==> config.mk <==
export PLATFORM = asap7
export DESIGN_NAME = v_con_loader
export DESIGN_NICKNAME = d
export VERILOG_FILES = /design/src/rtl/v_con_loader.sv
export SDC_FILE = /design/constraint.sdc
export NUM_CORES = 1
export LEC_CHECK = 0
export BUFFER_PORTS_ARGS = -buffer_cell BUFx2_ASAP7_75t_R
export CAP_MARGIN = 15
export CORE_ASPECT_RATIO = 0.6
export CORE_MARGIN = 1.5
export CORE_UTILIZATION = 25
export CORNER = BC
export DETAILED_ROUTE_END_ITERATION = 6
export PLACE_DENSITY = 0.52
export SLEW_MARGIN = 40
export SYNTH_ARGS = -nofsm -noshare
export SYNTH_HDL_FRONTEND = slang
export SYNTH_SLANG_ARGS = --single-unit
==> constraint.sdc <==
# times in ps, capacitances in fF
create_clock -name con_clk -period 480 [get_ports con_clk]
set_input_delay 120 -clock con_clk [delete_from_list [all_inputs] [get_ports con_clk]]
set_output_delay 120 -clock con_clk [all_outputs]
set_load 2 [all_outputs]
==> src/rtl/v_con_loader.sv <==
// v_con_loader: byte-stream command engine driving the datamem protocol port
module v_con_loader #(
  parameter int ADDR_BITS  = 14,
  parameter int DATA_WIDTH = 32
) (
  input  logic                  con_clk,
  input  logic                  rst,
  input  logic [7:0]            rx_data,
  input  logic                  rx_valid,
  output logic                  rx_ready,
  output logic [7:0]            tx_data,
  output logic                  tx_valid,
  input  logic                  tx_ready,
  output logic [3:0]            con_write,
  output logic [ADDR_BITS-1:0]  con_addr,
  output logic [DATA_WIDTH-1:0] con_in,
  input  logic [DATA_WIDTH-1:0] con_out,
  output logic                  busy,
  output logic                  cmd_err
);
  typedef enum logic [3:0] {IDLE, AH, AL, LEN, WDAT, WR, ACK, RADR, RCAP, RSND} state_t;
  state_t                state_q, state_d;
  logic                  rd_q, rd_d;
  logic [7:0]            ah_q, ah_d;
  logic [8:0]            cnt_q, cnt_d;
  logic [1:0]            bcnt_q, bcnt_d;
  logic [DATA_WIDTH-1:0] word_q, word_d;
  logic [ADDR_BITS-1:0]  addr_q, addr_d;
  logic [7:0]            tx_data_q, tx_data_d;
  logic                  tx_valid_q, tx_valid_d;
  logic                  rx_ready_q, rx_ready_d;
  logic [3:0]            con_write_q, con_write_d;
  logic                  busy_q, busy_d;
  logic                  cmd_err_q, cmd_err_d;
  logic                  rx_acc, tx_acc;
  assign rx_acc    = rx_valid & rx_ready_q;
  assign tx_acc    = tx_valid_q & tx_ready;
  assign rx_ready  = rx_ready_q;
  assign tx_data   = tx_data_q;
  assign tx_valid  = tx_valid_q;
  assign con_write = con_write_q;
  assign con_addr  = addr_q;
  assign con_in    = word_q;
  assign busy      = busy_q;
  assign cmd_err   = cmd_err_q;
  // Next-state logic; word_q doubles as write assembler and read shift register
  always_comb begin
    state_d    = state_q;
    rd_d       = rd_q;
    ah_d       = ah_q;
    cnt_d      = cnt_q;
    bcnt_d     = bcnt_q;
    word_d     = word_q;
    addr_d     = addr_q;
    tx_data_d  = tx_data_q;
    tx_valid_d = tx_valid_q;
    cmd_err_d  = 1'b0;
    case (state_q)
      IDLE: if (rx_acc) begin
        if (rx_data == 8'h57 || rx_data == 8'h52) begin
          rd_d    = rx_data == 8'h52;
          state_d = AH;
        end else cmd_err_d = 1'b1;
      end
      AH: if (rx_acc) begin
        ah_d    = rx_data;
        state_d = AL;
      end
      AL: if (rx_acc) begin
        addr_d  = ADDR_BITS'({ah_q, rx_data[7:2], 2'b00});
        state_d = LEN;
      end
      LEN: if (rx_acc) begin
        cnt_d   = {rx_data == 8'h00, rx_data};
        bcnt_d  = 2'd0;
        state_d = rd_q ? RADR : WDAT;
      end
      WDAT: if (rx_acc) begin
        word_d  = {word_q[DATA_WIDTH-9:0], rx_data};
        bcnt_d  = bcnt_q + 2'd1;
        state_d = bcnt_q == 2'd3 ? WR : WDAT;
      end
      WR: begin
        cnt_d   = cnt_q - 9'd1;
        addr_d  = addr_q + ADDR_BITS'(4);
        state_d = cnt_q == 9'd1 ? ACK : WDAT;
        if (cnt_q == 9'd1) begin
          tx_valid_d = 1'b1;
          tx_data_d  = 8'h06;
        end
      end
      ACK: if (tx_acc) begin
        tx_valid_d = 1'b0;
        state_d    = IDLE;
      end
      RADR: state_d = RCAP;
      RCAP: begin
        word_d     = con_out;
        tx_data_d  = con_out[DATA_WIDTH-1 -: 8];
        tx_valid_d = 1'b1;
        bcnt_d     = 2'd0;
        state_d    = RSND;
      end
      RSND: if (tx_acc) begin
        word_d    = word_q << 8;
        tx_data_d = word_q[DATA_WIDTH-9 -: 8];
        bcnt_d    = bcnt_q + 2'd1;
        if (bcnt_q == 2'd3) begin
          tx_valid_d = 1'b0;
          cnt_d      = cnt_q - 9'd1;
          addr_d     = addr_q + ADDR_BITS'(4);
          state_d    = cnt_q == 9'd1 ? IDLE : RADR;
        end
      end
      default: state_d = IDLE;
    endcase
    rx_ready_d  = state_d inside {IDLE, AH, AL, LEN, WDAT};
    con_write_d = {4{state_d == WR}};
    busy_d      = state_d != IDLE;
  end
  // State and registered outputs; async reset cuts any write in flight
  always_ff @(posedge con_clk or posedge rst) begin
    if (rst) begin
      state_q     <= IDLE;
      rd_q        <= 1'b0;
      ah_q        <= '0;
      cnt_q       <= '0;
      bcnt_q      <= '0;
      word_q      <= '0;
      addr_q      <= '0;
      tx_data_q   <= '0;
      tx_valid_q  <= 1'b0;
      rx_ready_q  <= 1'b0;
      con_write_q <= '0;
      busy_q      <= 1'b0;
      cmd_err_q   <= 1'b0;
    end else begin
      state_q     <= state_d;
      rd_q        <= rd_d;
      ah_q        <= ah_d;
      cnt_q       <= cnt_d;
      bcnt_q      <= bcnt_d;
      word_q      <= word_d;
      addr_q      <= addr_d;
      tx_data_q   <= tx_data_d;
      tx_valid_q  <= tx_valid_d;
      rx_ready_q  <= rx_ready_d;
      con_write_q <= con_write_d;
      busy_q      <= busy_d;
      cmd_err_q   <= cmd_err_d;
    end
  end
endmodule

==> results of run 1 <==
[cells by family (layout without fill, tap and decap cells)]
logic type,Yosys count,after routing,share of synthesized area (%)
XOR/XNOR,2,2,0.4480
AO/OA/AOI/OAI,177,177,28.83
buffers and inverters,120,200,10.51
flip-flops,79,79,41.82
AND/OR/NAND/NOR,140,140,18.27
other,2,81,0.1222
[registers in the layout (all words and copies together) (netlist names), 2 cells and up]
signal and cells:
ah_q 6, cnt_q 9, con_in 32, state_q 4, tx_data 8, con_addr 12, bcnt_q 2
[metal layers]
layer  GRT usage (%)  up-vias  routed length, um
M2             15.67     3170                887
M6                 0        0                  0
M1                 -     2060                  -
M5             1.497        0                 73
M4             2.263       78                195
M3             9.585      351                802
M7                 0        -                  0
[cells in the mapped netlist, drive strengths merged]
| cell type | n | area (um^2) |
|---|---|---|
| AO21 | 21 | 1.852 |
| AND3 | 21 | 1.837 |
| AO22 | 11 | 1.458 |
| XNOR2 | 1 | 0.1604 |
| DFFASRHQN | 79 | 29.95 |
| AO221 | 9 | 1.312 |
| TIELO | 1 | 0.04374 |
| INV | 77 | 3.383 |
| NAND2 | 45 | 3.995 |
| OR3 | 13 | 1.152 |
| BUF | 43 | 4.141 |
| AND5 | 3 | 0.3499 |
| OAI22 | 5 | 0.7290 |
| OR2 | 8 | 0.6998 |
| AND2 | 15 | 1.312 |
| OA21 | 23 | 2.347 |
| OAI21 | 10 | 1.166 |
| XOR2 | 1 | 0.1604 |
| AOI22 | 10 | 1.458 |
| AOI21 | 42 | 4.899 |
| AO222 | 1 | 0.1750 |
| OR4 | 8 | 0.8165 |
| AND4 | 12 | 1.239 |
| OA211 | 28 | 3.266 |
| TIEHI | 1 | 0.04374 |
| NAND3 | 2 | 0.3208 |
| AO32 | 17 | 1.983 |
| OR5 | 7 | 0.8311 |
| NOR2 | 6 | 0.5249 |
[cell type report]
| cell class | count | area [um^2] |
|---|---|---|
| multi-input combinational | 319 | 34.04 |
| clock inverter | 4 | 0.3499 |
| tap | 96 | 2.799 |
| inverter | 77 | 3.397 |
| tie | 81 | 3.543 |
| fill | 1360 | 198.7 |
| timing repair buffer | 107 | 7.975 |
| clock buffer | 12 | 1.954 |
| sequential | 79 | 29.95 |
[stage by stage]
stage,total power (uW),instances
final,1307,775
after global routing,1358,775
after CTS,1314,775
after detailed placement,1108,759
after global placement,1109,759
after floorplan,993.1,599
[power by group through the flow]
| stage | Sequential [uW] | Clock [uW] | Combinational, uW |
|---|---|---|---|
| after floorplan | 492 | 0 | 501 |
| after global placement | 532 | 0 | 577 |
| after detailed placement | 530 | 0 | 579 |
| after CTS | 525 | 210 | 580 |
| after global routing | 535 | 217 | 606 |
| final | 526 | 206 | 576 |
[worst max-delay path by stage]
stage	from	slack, ps	to	depth (start not counted)
after CTS	state_q[1]$_DFF_PP0_	162	con_in[27]$_DFFE_PP0P_	6
after global routing	state_q[1]$_DFF_PP0_	144	con_in[18]$_DFFE_PP0P_	6
after global placement	rx_valid	149	bcnt_q[1]$_DFFE_PP0P_	7
after detailed placement	rx_valid	149	bcnt_q[1]$_DFFE_PP0P_	7
after floorplan	rx_valid	213	bcnt_q[1]$_DFFE_PP0P_	7
final	state_q[1]$_DFF_PP0_	151	con_in[18]$_DFFE_PP0P_	6
[worst max-delay path, stage by stage, from the launching register on]
cell and delay (ps):
DFFASRHQNx1 85, AND2x2 34, AND3x1 83, BUFx6f 39, NAND2x1 9, OA211x2 30
AOI21x1 10
==> results by group, run 1 <==
Drt
  • Final ANT Viol Nets: 0
  • DRC errors left: 0
  • Wire per inst: approximately 2.5 um
  • Drt first pass iters: 4
  • Total wire length: approximately 2000 um
  • Iteration-0 DRC Markers: ~150
  • Vias: 5,659
  • Vias per cell: roughly 7.3

Critical path
  • R2R cell count: 6
  • Element type at the critical path end: register
  • R2r setup slk: approximately 150 ps
  • Worst setup SP type: register
  • Worst R2R End: con_in[18]$_DFFE_PP0P_
  • Crit path DAT: roughly 360 ps
  • Worst r2r src: state_q[1]$_DFF_PP0_
  • Worst Path Required: 507 ps
  • Crit-path max FO: 34
  • Setup CP Type: reg2reg

Power and ir drop
  • P_sw: around 530 uW
  • Sw frac: between 40% and 50%
  • Worst vdd ir: 2596 uV
  • Power Dens Cells: approximately 16,000 nW/um^2
  • Seq pwr share: roughly 40%
  • Clock share of power: between 10% and 20%
  • Comb pwr share: between 40% and 50%
  • Leak Pwr: between 0.04 and 0.05 uW
  • Pint: between 700 and 800 uW

Cells and area
  • Finished Cell Area: about 84 um^2
  • Fraction of layout cells with a size suffix above 1: approximately 31%
  • Most common cell after layout, fill and taps aside: BUFx2
  • Layout Nets: between 700 and 800
  • Layout area overhead: 17.33%
  • Diodes inserted: 0
  • Post-layout util: between 20% and 30%
  • Most frequent cells in the layout: BUFx2, DFFASRHQNx1, TIEHIx1

Synthesis
  • Post-synthesis sequential area ratio: around two fifths
  • Mapped Area: between 70 and 80 um^2
  • Yosys cell types: 39
  • Synthesized netlist cell count: between 500 and 600
  • Yosys warning count: 1
  • Seq cells post-synth: slightly below 80
  • Average size of a mapped cell: about 0.14 um^2

STA
  • Final Setup Violations: 0
  • Max Freq: slightly above 3000 MHz
  • Least-Margin Pin Slew: between 150 and 200 ps
  • Final Hold Vio Count: 0
  • Setup ws final: 151.2 ps
  • Worst clock skew: 2.840 ps
  • Unrepaired setup endpoints after global routing: false
  • Rel. slew slack: 47.57%
  • Tcrit/Tclk final: between 60% and 70%
  • Setup TNS: 0 ps
  • Final hold slack: around 39 ps
  • Final min period: between 300 and 400 ps
  • Final-report max-slew violation count: 0

Place
  • GP Congestion: approximately 0.56
  • Placed wire-length estimate: ~1500 um
  • Buffers on Ports: between 100 and 150
  • DP Area: 81.71 um^2
  • Placement Setup Slack: approximately 150 ps

Clocking
  • Clock tree buffer depth: 2
  • CTS tree: built
  • Clock latency on the worst-skew pair: 43 ps
  • Clock sink count: 79
  • PostCTS Resize Cnt: 0
  • Postcts setup bufs: 0
  • Clk root buf: BUFx8
  • Total CTS buffers: 9
  • CTS Hold Bufs: 0
  • H-tree lvl count: 3
  • Reg clk slew, reported paths: between 10 and 15 ps

Die
  • IO Pins: between 100 and 150
  • Die width: 24.85 um
  • Die Y: between 15 and 20 um
  • Cell Rows: 48
  • Initial Util: about a quarter
  • Die footprint: 400.3 um^2
  • Total core area: 282.7 um^2

Hold path
  • Worst hold path depth: 1
  • Hold EP: con_in[29]$_DFFE_PP0P_
  • Worst hold start: con_in[29]$_DFFE_PP0P_
  • Worst hold path class: reg2reg

Flow run
  • # Max-Cap Violations: 0

GRT
  • Gr usage total: under 10%
  • Largest net degree at the start of global routing: 80
  • Vias in the first global route: approximately 5,000
  • Gr ovfl total: 0
  • First-pass GRT wire length: between 2000 and 3000 um

Outcome
  • Status: finished, final reports clean
(Power assumes the default switching activity.)
==> inputs of run 2 (changes only) <==
Settings changed: PLACE_DENSITY 0.52 to 0.54.
Clock period 480 ps to 270 ps, I/O delays scaled along.
==> run 2 against run 1 <==
  * Routed wire length is 1.9% higher
  * First-iteration DRC count is 39% higher
  * Cell area is 2.5% higher
  * Worst hold slack hardly changed
  * Clock skew is 0.44 ps higher
  * Sequential share of layout area is 0.88 points lower
  * Power is 85% higher
  * Core utilization is 0.75 points higher
  * Sequential cell count stayed put
  * Critical path type unchanged
  * Largest power group unchanged
  * Highest routed layer unchanged
==> results by group, run 2 (synthesized netlist as in run 1, its figures left out) <==
Drt
  • Total wire length: 1995 um
  • Vias per cell: 7.351
  • M4 WL: approximately 210 um
  • M3 wire length: slightly above 800 um
  • Iteration-0 DRC Markers: ~210
  • Wire per inst: around 2.5 um
  • Drt first pass iters: 3
  • DRC errors left: 0
  • DRT M2 WL: 892 um
  • Final ANT Viol Nets: 0
  • Vias: 5,829

Power and ir drop
  • Tot Pwr: roughly 2400 uW
  • Pint: 1455 uW
  • Power Dens Cells: ~28,000 nW/um^2
  • Comb pwr share: between 40% and 50%
  • P_sw: 957.4 uW
  • Worst vdd ir: ~4900 uV
  • Sw frac: roughly two fifths
  • Seq pwr share: between 30% and 40%
  • Clock share of power: 16.9%
  • Leak Pwr: approximately 0.047 uW

Clocking
  • Clk root buf: BUFx8
  • Clock sink count: between 70 and 80
  • Postcts setup bufs: 0
  • Reg clk slew, reported paths: ~13 ps
  • PostCTS Resize Cnt: 0
  • Total CTS buffers: 9
  • CTS tree: built
  • H-tree lvl count: 3
  • CTS Hold Bufs: 0
  • Clock tree buffer depth: 2
  • Clock latency on the worst-skew pair: between 40 and 50 ps

Hold path
  • Worst hold start: tx_data[7]$_DFFE_PP0P_
  • Worst hold path class: reg2reg

GRT
  • Largest net degree at the start of global routing: 42
  • Vias in the first global route: around 5,000
  • Gr usage total: about 6.0%
  • First-pass GRT wire length: roughly 3000 um
  • Gr ovfl total: 0

STA
  • Tcrit/Tclk final: between 90% and 100%
  • Final hold slack: approximately 39 ps
  • Final min period: approximately 260 ps
  • Unrepaired setup endpoints after global routing: false
  • Final-report max-slew violation count: 0
  • Setup ws final: ~13 ps
  • Final Setup Violations: 0
  • Setup TNS: 0 ps
  • Least-Margin Pin Slew: around 90 ps
  • Final Hold Vio Count: 0
  • Rel. slew slack: a little under three quarters
  • Worst clock skew: 3.280 ps
  • Max Freq: just under 4000 MHz

Cells and area
  • Diodes inserted: 0
  • Layout area overhead: 20.30%
  • Most common cell after layout, fill and taps aside: BUFx2
  • Most frequent cells in the layout: BUFx2, DFFASRHQNx1, TIEHIx1
  • Layout Nets: between 700 and 800
  • Max reg flops: 32
  • Fill count: between 1,000 and 1,500
  • Fraction of layout cells with a size suffix above 1: 32.42%

Flow run
  • # Max-Cap Violations: 0

Critical path
  • Worst r2r src: state_q[0]$_DFF_PP0_
  • Setup CP Type: reg2reg
  • Setup crit start: state_q[0]$_DFF_PP0_
  • Element type at the critical path end: register
  • Crit path DAT: roughly 290 ps
  • Worst Path Required: ~300 ps
  • Crit-path max FO: 22
  • Worst setup SP type: register

Place
  • Placement Setup Slack: about 16 ps
  • Buffers on Ports: 103
  • GP Congestion: about 0.57
  • Placed wire-length estimate: 1525 um

Die
  • Die width: 24.85 um
  • Initial Util: between 20 and 30%
  • IO Pins: roughly 110
  • Die footprint: between 400 and 500 um^2
  • Total core area: ~280 um^2
  • Die Y: between 15 and 20 um
  • Cell Rows: 48

Outcome
  • Status: finished, final reports clean
run 2: cell types whose count changed in the layout (fill, tap and decap cells not counted), sizes merged:
cell  previous run  this run
BUF            119       140
INV             81        78
run 2: final cells by class:
| cell class | count | area (um^2) | share of cell area, % |
|---|---|---|---|
| flip-flops and latches | 79 | 29.95 | 34.77 |
| inverters | 77 | 3.397 | 3.944 |
| clock buffers | 15 | 2.537 | 2.945 |
| repair buffers | 125 | 9.783 | 11.36 |
| multi-input cells | 319 | 34.04 | 39.52 |
| well taps | 96 | 2.799 | 3.250 |
| clock inverters | 1 | 0.08748 | 0.1016 |
| tie cells | 81 | 3.543 | 4.113 |
run 2: per-stage QoR:
| stage | area, um^2 | utilization (%) | std cells |
|---|---|---|---|
| 2_1_floorplan | 75.06 | - | 599 |
| 3_3_place_gp | 83.51 | 29.54 | 777 |
| 3_5_place_dp | 83.51 | 29.54 | 777 |
| 4_1_cts | 86.14 | 30.47 | 793 |
| 5_1_grt | 86.14 | 30.47 | 793 |
| 6_report | 86.14 | 30.47 | 793 |
run 2: final timing paths:
kind                                          endpoint  slack (ps)  cells after the start
max in group asynchronous        con_in[1]$_DFFE_PP0P_         162                      3
worst min register to register  tx_data[7]$_DFFE_PP0P_          39                      1
worst max register to register  con_in[10]$_DFFE_PP0P_          13                      6
worst min-delay path            tx_data[7]$_DFFE_PP0P_          39                      1
min in group asynchronous       con_in[22]$_DFFE_PP0P_          40                      2
worst max-delay path            con_in[10]$_DFFE_PP0P_          13                      6
run 2: critical path: stages (launching register included):
cell,delay [ps]
DFFASRHQNx1,68
INVx2,29
AND4x2,43
AOI22x1,25
BUFx6f,26
OA211x2,33
AOI21x1,10
run 2: per-layer routing:
metal	GRT usage [%]	vias to the layer above	part of all wire, %
M7	0	-	0
M2	15.69	3265	45
M5	1.507	0	3.5
M3	9.785	399	41
M4	2.646	69	10
M1	-	2096	-
M6	0	0	0
run 2: power by group through the flow:
stage	Combinational (uW)	Clock, uW	Sequential [uW]
after floorplan	891	0	874
after global placement	1080	0	931
after detailed placement	1080	0	929
after CTS	1090	416	920
after global routing	1140	427	935
final	1080	409	921
==> inputs of run 3 (changes only) <==
Settings changed: ABC_AREA set to 1, PLACE_DENSITY 0.54 to 0.52.
Clock period 270 ps to 280 ps, I/O delays scaled along.
==> run 3 against run 2 <==
  * Die area grew 2.5%
  * Combinational power grew 12%
  * First-iteration DRC count shrank 48%
==> results by group, run 3 <==
Cells and area
  • Max reg flops: 32
  • Diodes inserted: 0
  • Layout Nets: 800
  • Most common cell after layout, fill and taps aside: BUFx2
  • FF/Latch Area: 29.95 um^2
  • Fraction of layout cells with a size suffix above 1: 28.52%
  • Post-layout util: between 30% and 40%
  • Most frequent cells in the layout: BUFx2, INVx1, DFFASRHQNx1, TIEHIx1, AO21x1
  • Layout area overhead: 20.84%
  • Fill count: 1,445
  • Multi-input gate area: about 37 um^2

Clocking
  • Postcts setup bufs: 0
  • Reg clk slew, reported paths: 12 ps
  • Total CTS buffers: 9
  • Clock latency on the worst-skew pair: between 40 and 50 ps
  • PostCTS Resize Cnt: 0
  • H-tree lvl count: 3
  • Clock tree buffer depth: 2
  • Clock sink count: 79
  • CTS tree: built
  • Clk root buf: BUFx8
  • CTS Hold Bufs: 0

Drt
  • Wire per inst: ~2.2 um
  • Final ANT Viol Nets: 0
  • Drt first pass iters: 3
  • DRC errors left: 0
  • DRT M2 WL: approximately 900 um
  • Vias: 5,473
  • M4 WL: around 170 um
  • Iteration-0 DRC Markers: 110
  • M3 wire length: about 700 um
  • Vias per cell: roughly 6.4
  • Total wire length: 1854 um

Flow run
  • # Max-Cap Violations: 0

STA
  • Max Freq: 3878 MHz
  • Rel. slew slack: between 60% and 70%
  • Unrepaired setup endpoints after global routing: false
  • Final min period: about 260 ps
  • Least-Margin Pin Slew: roughly 110 ps
  • Worst clock skew: around 3.2 ps
  • Final-report max-slew violation count: 0
  • Final Hold Vio Count: 0
  • Setup TNS: 0 ps
  • Setup ws final: 22.15 ps
  • Tcrit/Tclk final: 92.09%
  • Final Setup Violations: 0

Critical path
  • Bufs and invs on worst path: 1
  • Family with the most delay on the worst path: simple AND/OR/NAND/NOR gates
  • Cell mode on critical path: NAND2x2
  • Worst Path Required: between 300 and 400 ps
  • Crit-path max FO: 14
  • Element type at the critical path end: register
  • Max incr delay on CP: ~61 ps
  • Crit path cell chain: NAND2x2 -> NOR3x2 -> AND2x4 -> AOI21x1 -> NAND2x2 -> BUFx3 -> NAND2x1 -> OA21x2
  • CP max-delay cell: DFFASRHQNx1
  • Crit path DAT: ~290 ps
  • Setup CP Type: reg2reg
  • Worst setup SP type: register

Die
  • Initial Util: between 20% and 30%
  • Die Y: 16.30 um
  • Total core area: around 290 um^2
  • Die width: between 20 and 30 um
  • Cell Rows: 48
  • IO Pins: approximately 110
  • Die footprint: between 400 and 500 um^2

Synthesis
  • Mapped Area: approximately 74 um^2
  • Post-synthesis sequential area ratio: 40.64%
  • Ys async rst share: 100.0%
  • Yosys warning count: 1
  • Top-count cell post-synth: INVx1
  • Yosys cell types: 35
  • Synth top cells by count: INVx1, DFFASRHQNx1, AO21x1
  • Synth top area share: between 40% and 50%
  • Largest cells by area after synthesis: DFFASRHQNx1, AO21x1, NAND2x1
  • Cell accounting for the most synthesized area: DFFASRHQNx1
  • Seq cells post-synth: 79
  • Average size of a mapped cell: between 0.1 and 0.15 um^2
  • Post-synth top flop: DFFASRHQNx1
  • Synthesized netlist cell count: roughly 580

Power and ir drop
  • Sw frac: between 40% and 50%
  • Worst vdd ir: about 4400 uV
  • Seq pwr share: approximately 34%
  • Comb pwr share: 50.1%
  • P_sw: roughly 970 uW
  • Power Dens Cells: between 20,000 and 30,000 nW/um^2
  • Clock share of power: ~16%
  • Pint: 1436 uW
  • Leak Pwr: 0.04843 uW

Place
  • GP Congestion: ~0.55
  • Placed wire-length estimate: ~1500 um
  • Buffers on Ports: between 100 and 150
  • Placement Setup Slack: approximately 24 ps

GRT
  • Largest net degree at the start of global routing: 30
  • Gr usage total: under 10%
  • First-pass GRT wire length: 2815 um
  • Vias in the first global route: 4,927
  • Gr ovfl total: 0

Outcome
  • Status: finished, final reports clean

Hold path
  • Worst hold path class: reg2reg
[run 3: cell count changes after synthesis, moves of 12 or more]
cell     delta
AO21x1     +58
NOR2x1     +58
AOI21x1    -33
NAND2x1    +30
OA211x2    -28
OA21x2     +20
AO32x1     -16
OR3x1      -12
[run 3: logic make-up (layout without fill, tap and decap cells)]
| kind of cell | Yosys count | after routing | share of synthesized area, % |
|---|---|---|---|
| and+or+nand+nor | 202 | 202 | 25.90 |
| AOI/OAI and AO/OA | 164 | 164 | 22.46 |
| buffers and inverters | 121 | 228 | 9.359 |
| DFF | 79 | 79 | 40.64 |
| xor gates and xnor gates | 7 | 7 | 1.524 |
| other | 2 | 81 | 0.1187 |
[run 3: cell type report]
type | count | share of cell area [%]
Sequential cell | 79 | 33.63
Inverter | 92 | 4.700
Clock inverter | 3 | 0.2784
Tie cell | 81 | 3.979
Timing Repair Buffer | 120 | 10.30
Multi-Input combinational cell | 373 | 41.28
Clock buffer | 13 | 2.685
Tap cell | 96 | 3.144
[run 3: routing by layer]
| metal | vias up | track usage [%] | part of all wire [%] |
|---|---|---|---|
| M3 | 269 | 8.251 | 38 |
| M5 | 0 | 1.768 | 4.3 |
| M4 | 65 | 2.388 | 9.2 |
| M7 | - | 0 | 0 |
| M2 | 3030 | 15.09 | 49 |
| M6 | 0 | 0 | 0 |
| M1 | 2109 | - | - |
[run 3: power groups by stage]
stage	Sequential (uW)	Combinational, uW	Clock (uW)
after floorplan	792	1000	0
after global placement	819	1220	0
after detailed placement	818	1220	0
after CTS	810	1220	402
after global routing	821	1280	414
final	808	1210	394
[run 3: final timing paths]
| path | endpoint | cells after the start | startpoint | slack (ps) |
|---|---|---|---|---|
| setup reg to reg | con_in[27]$_DFFE_PP0P_ | 8 | state_q[1]$_DFF_PP0_ | 22 |
| min in group asynchronous | cmd_err$_DFF_PP0_ | 2 | rst | 42 |
| max in group asynchronous | con_in[3]$_DFFE_PP0P_ | 3 | rst | 170 |
| hold reg to reg | tx_data[2]$_DFFE_PP0P_ | 1 | tx_data[2]$_DFFE_PP0P_ | 39 |
| hold / removal | tx_data[2]$_DFFE_PP0P_ | 1 | tx_data[2]$_DFFE_PP0P_ | 39 |
| setup / recovery | con_in[27]$_DFFE_PP0P_ | 8 | state_q[1]$_DFF_PP0_ | 22 |
[run 3: metrics by stage]
step / total power (uW) / hold WS, ps / instance area [um^2] / instances
after floorplan: 1797 / 36.86 / 77.14 / 654
after global placement: 2037 / 38.50 / 86.40 / 841
after detailed placement: 2036 / 39.10 / 86.40 / 841
after CTS: 2433 / 39.33 / 89.04 / 857
after global routing: 2512 / 40.20 / 89.04 / 857
final: 2410 / 39.26 / 89.04 / 857
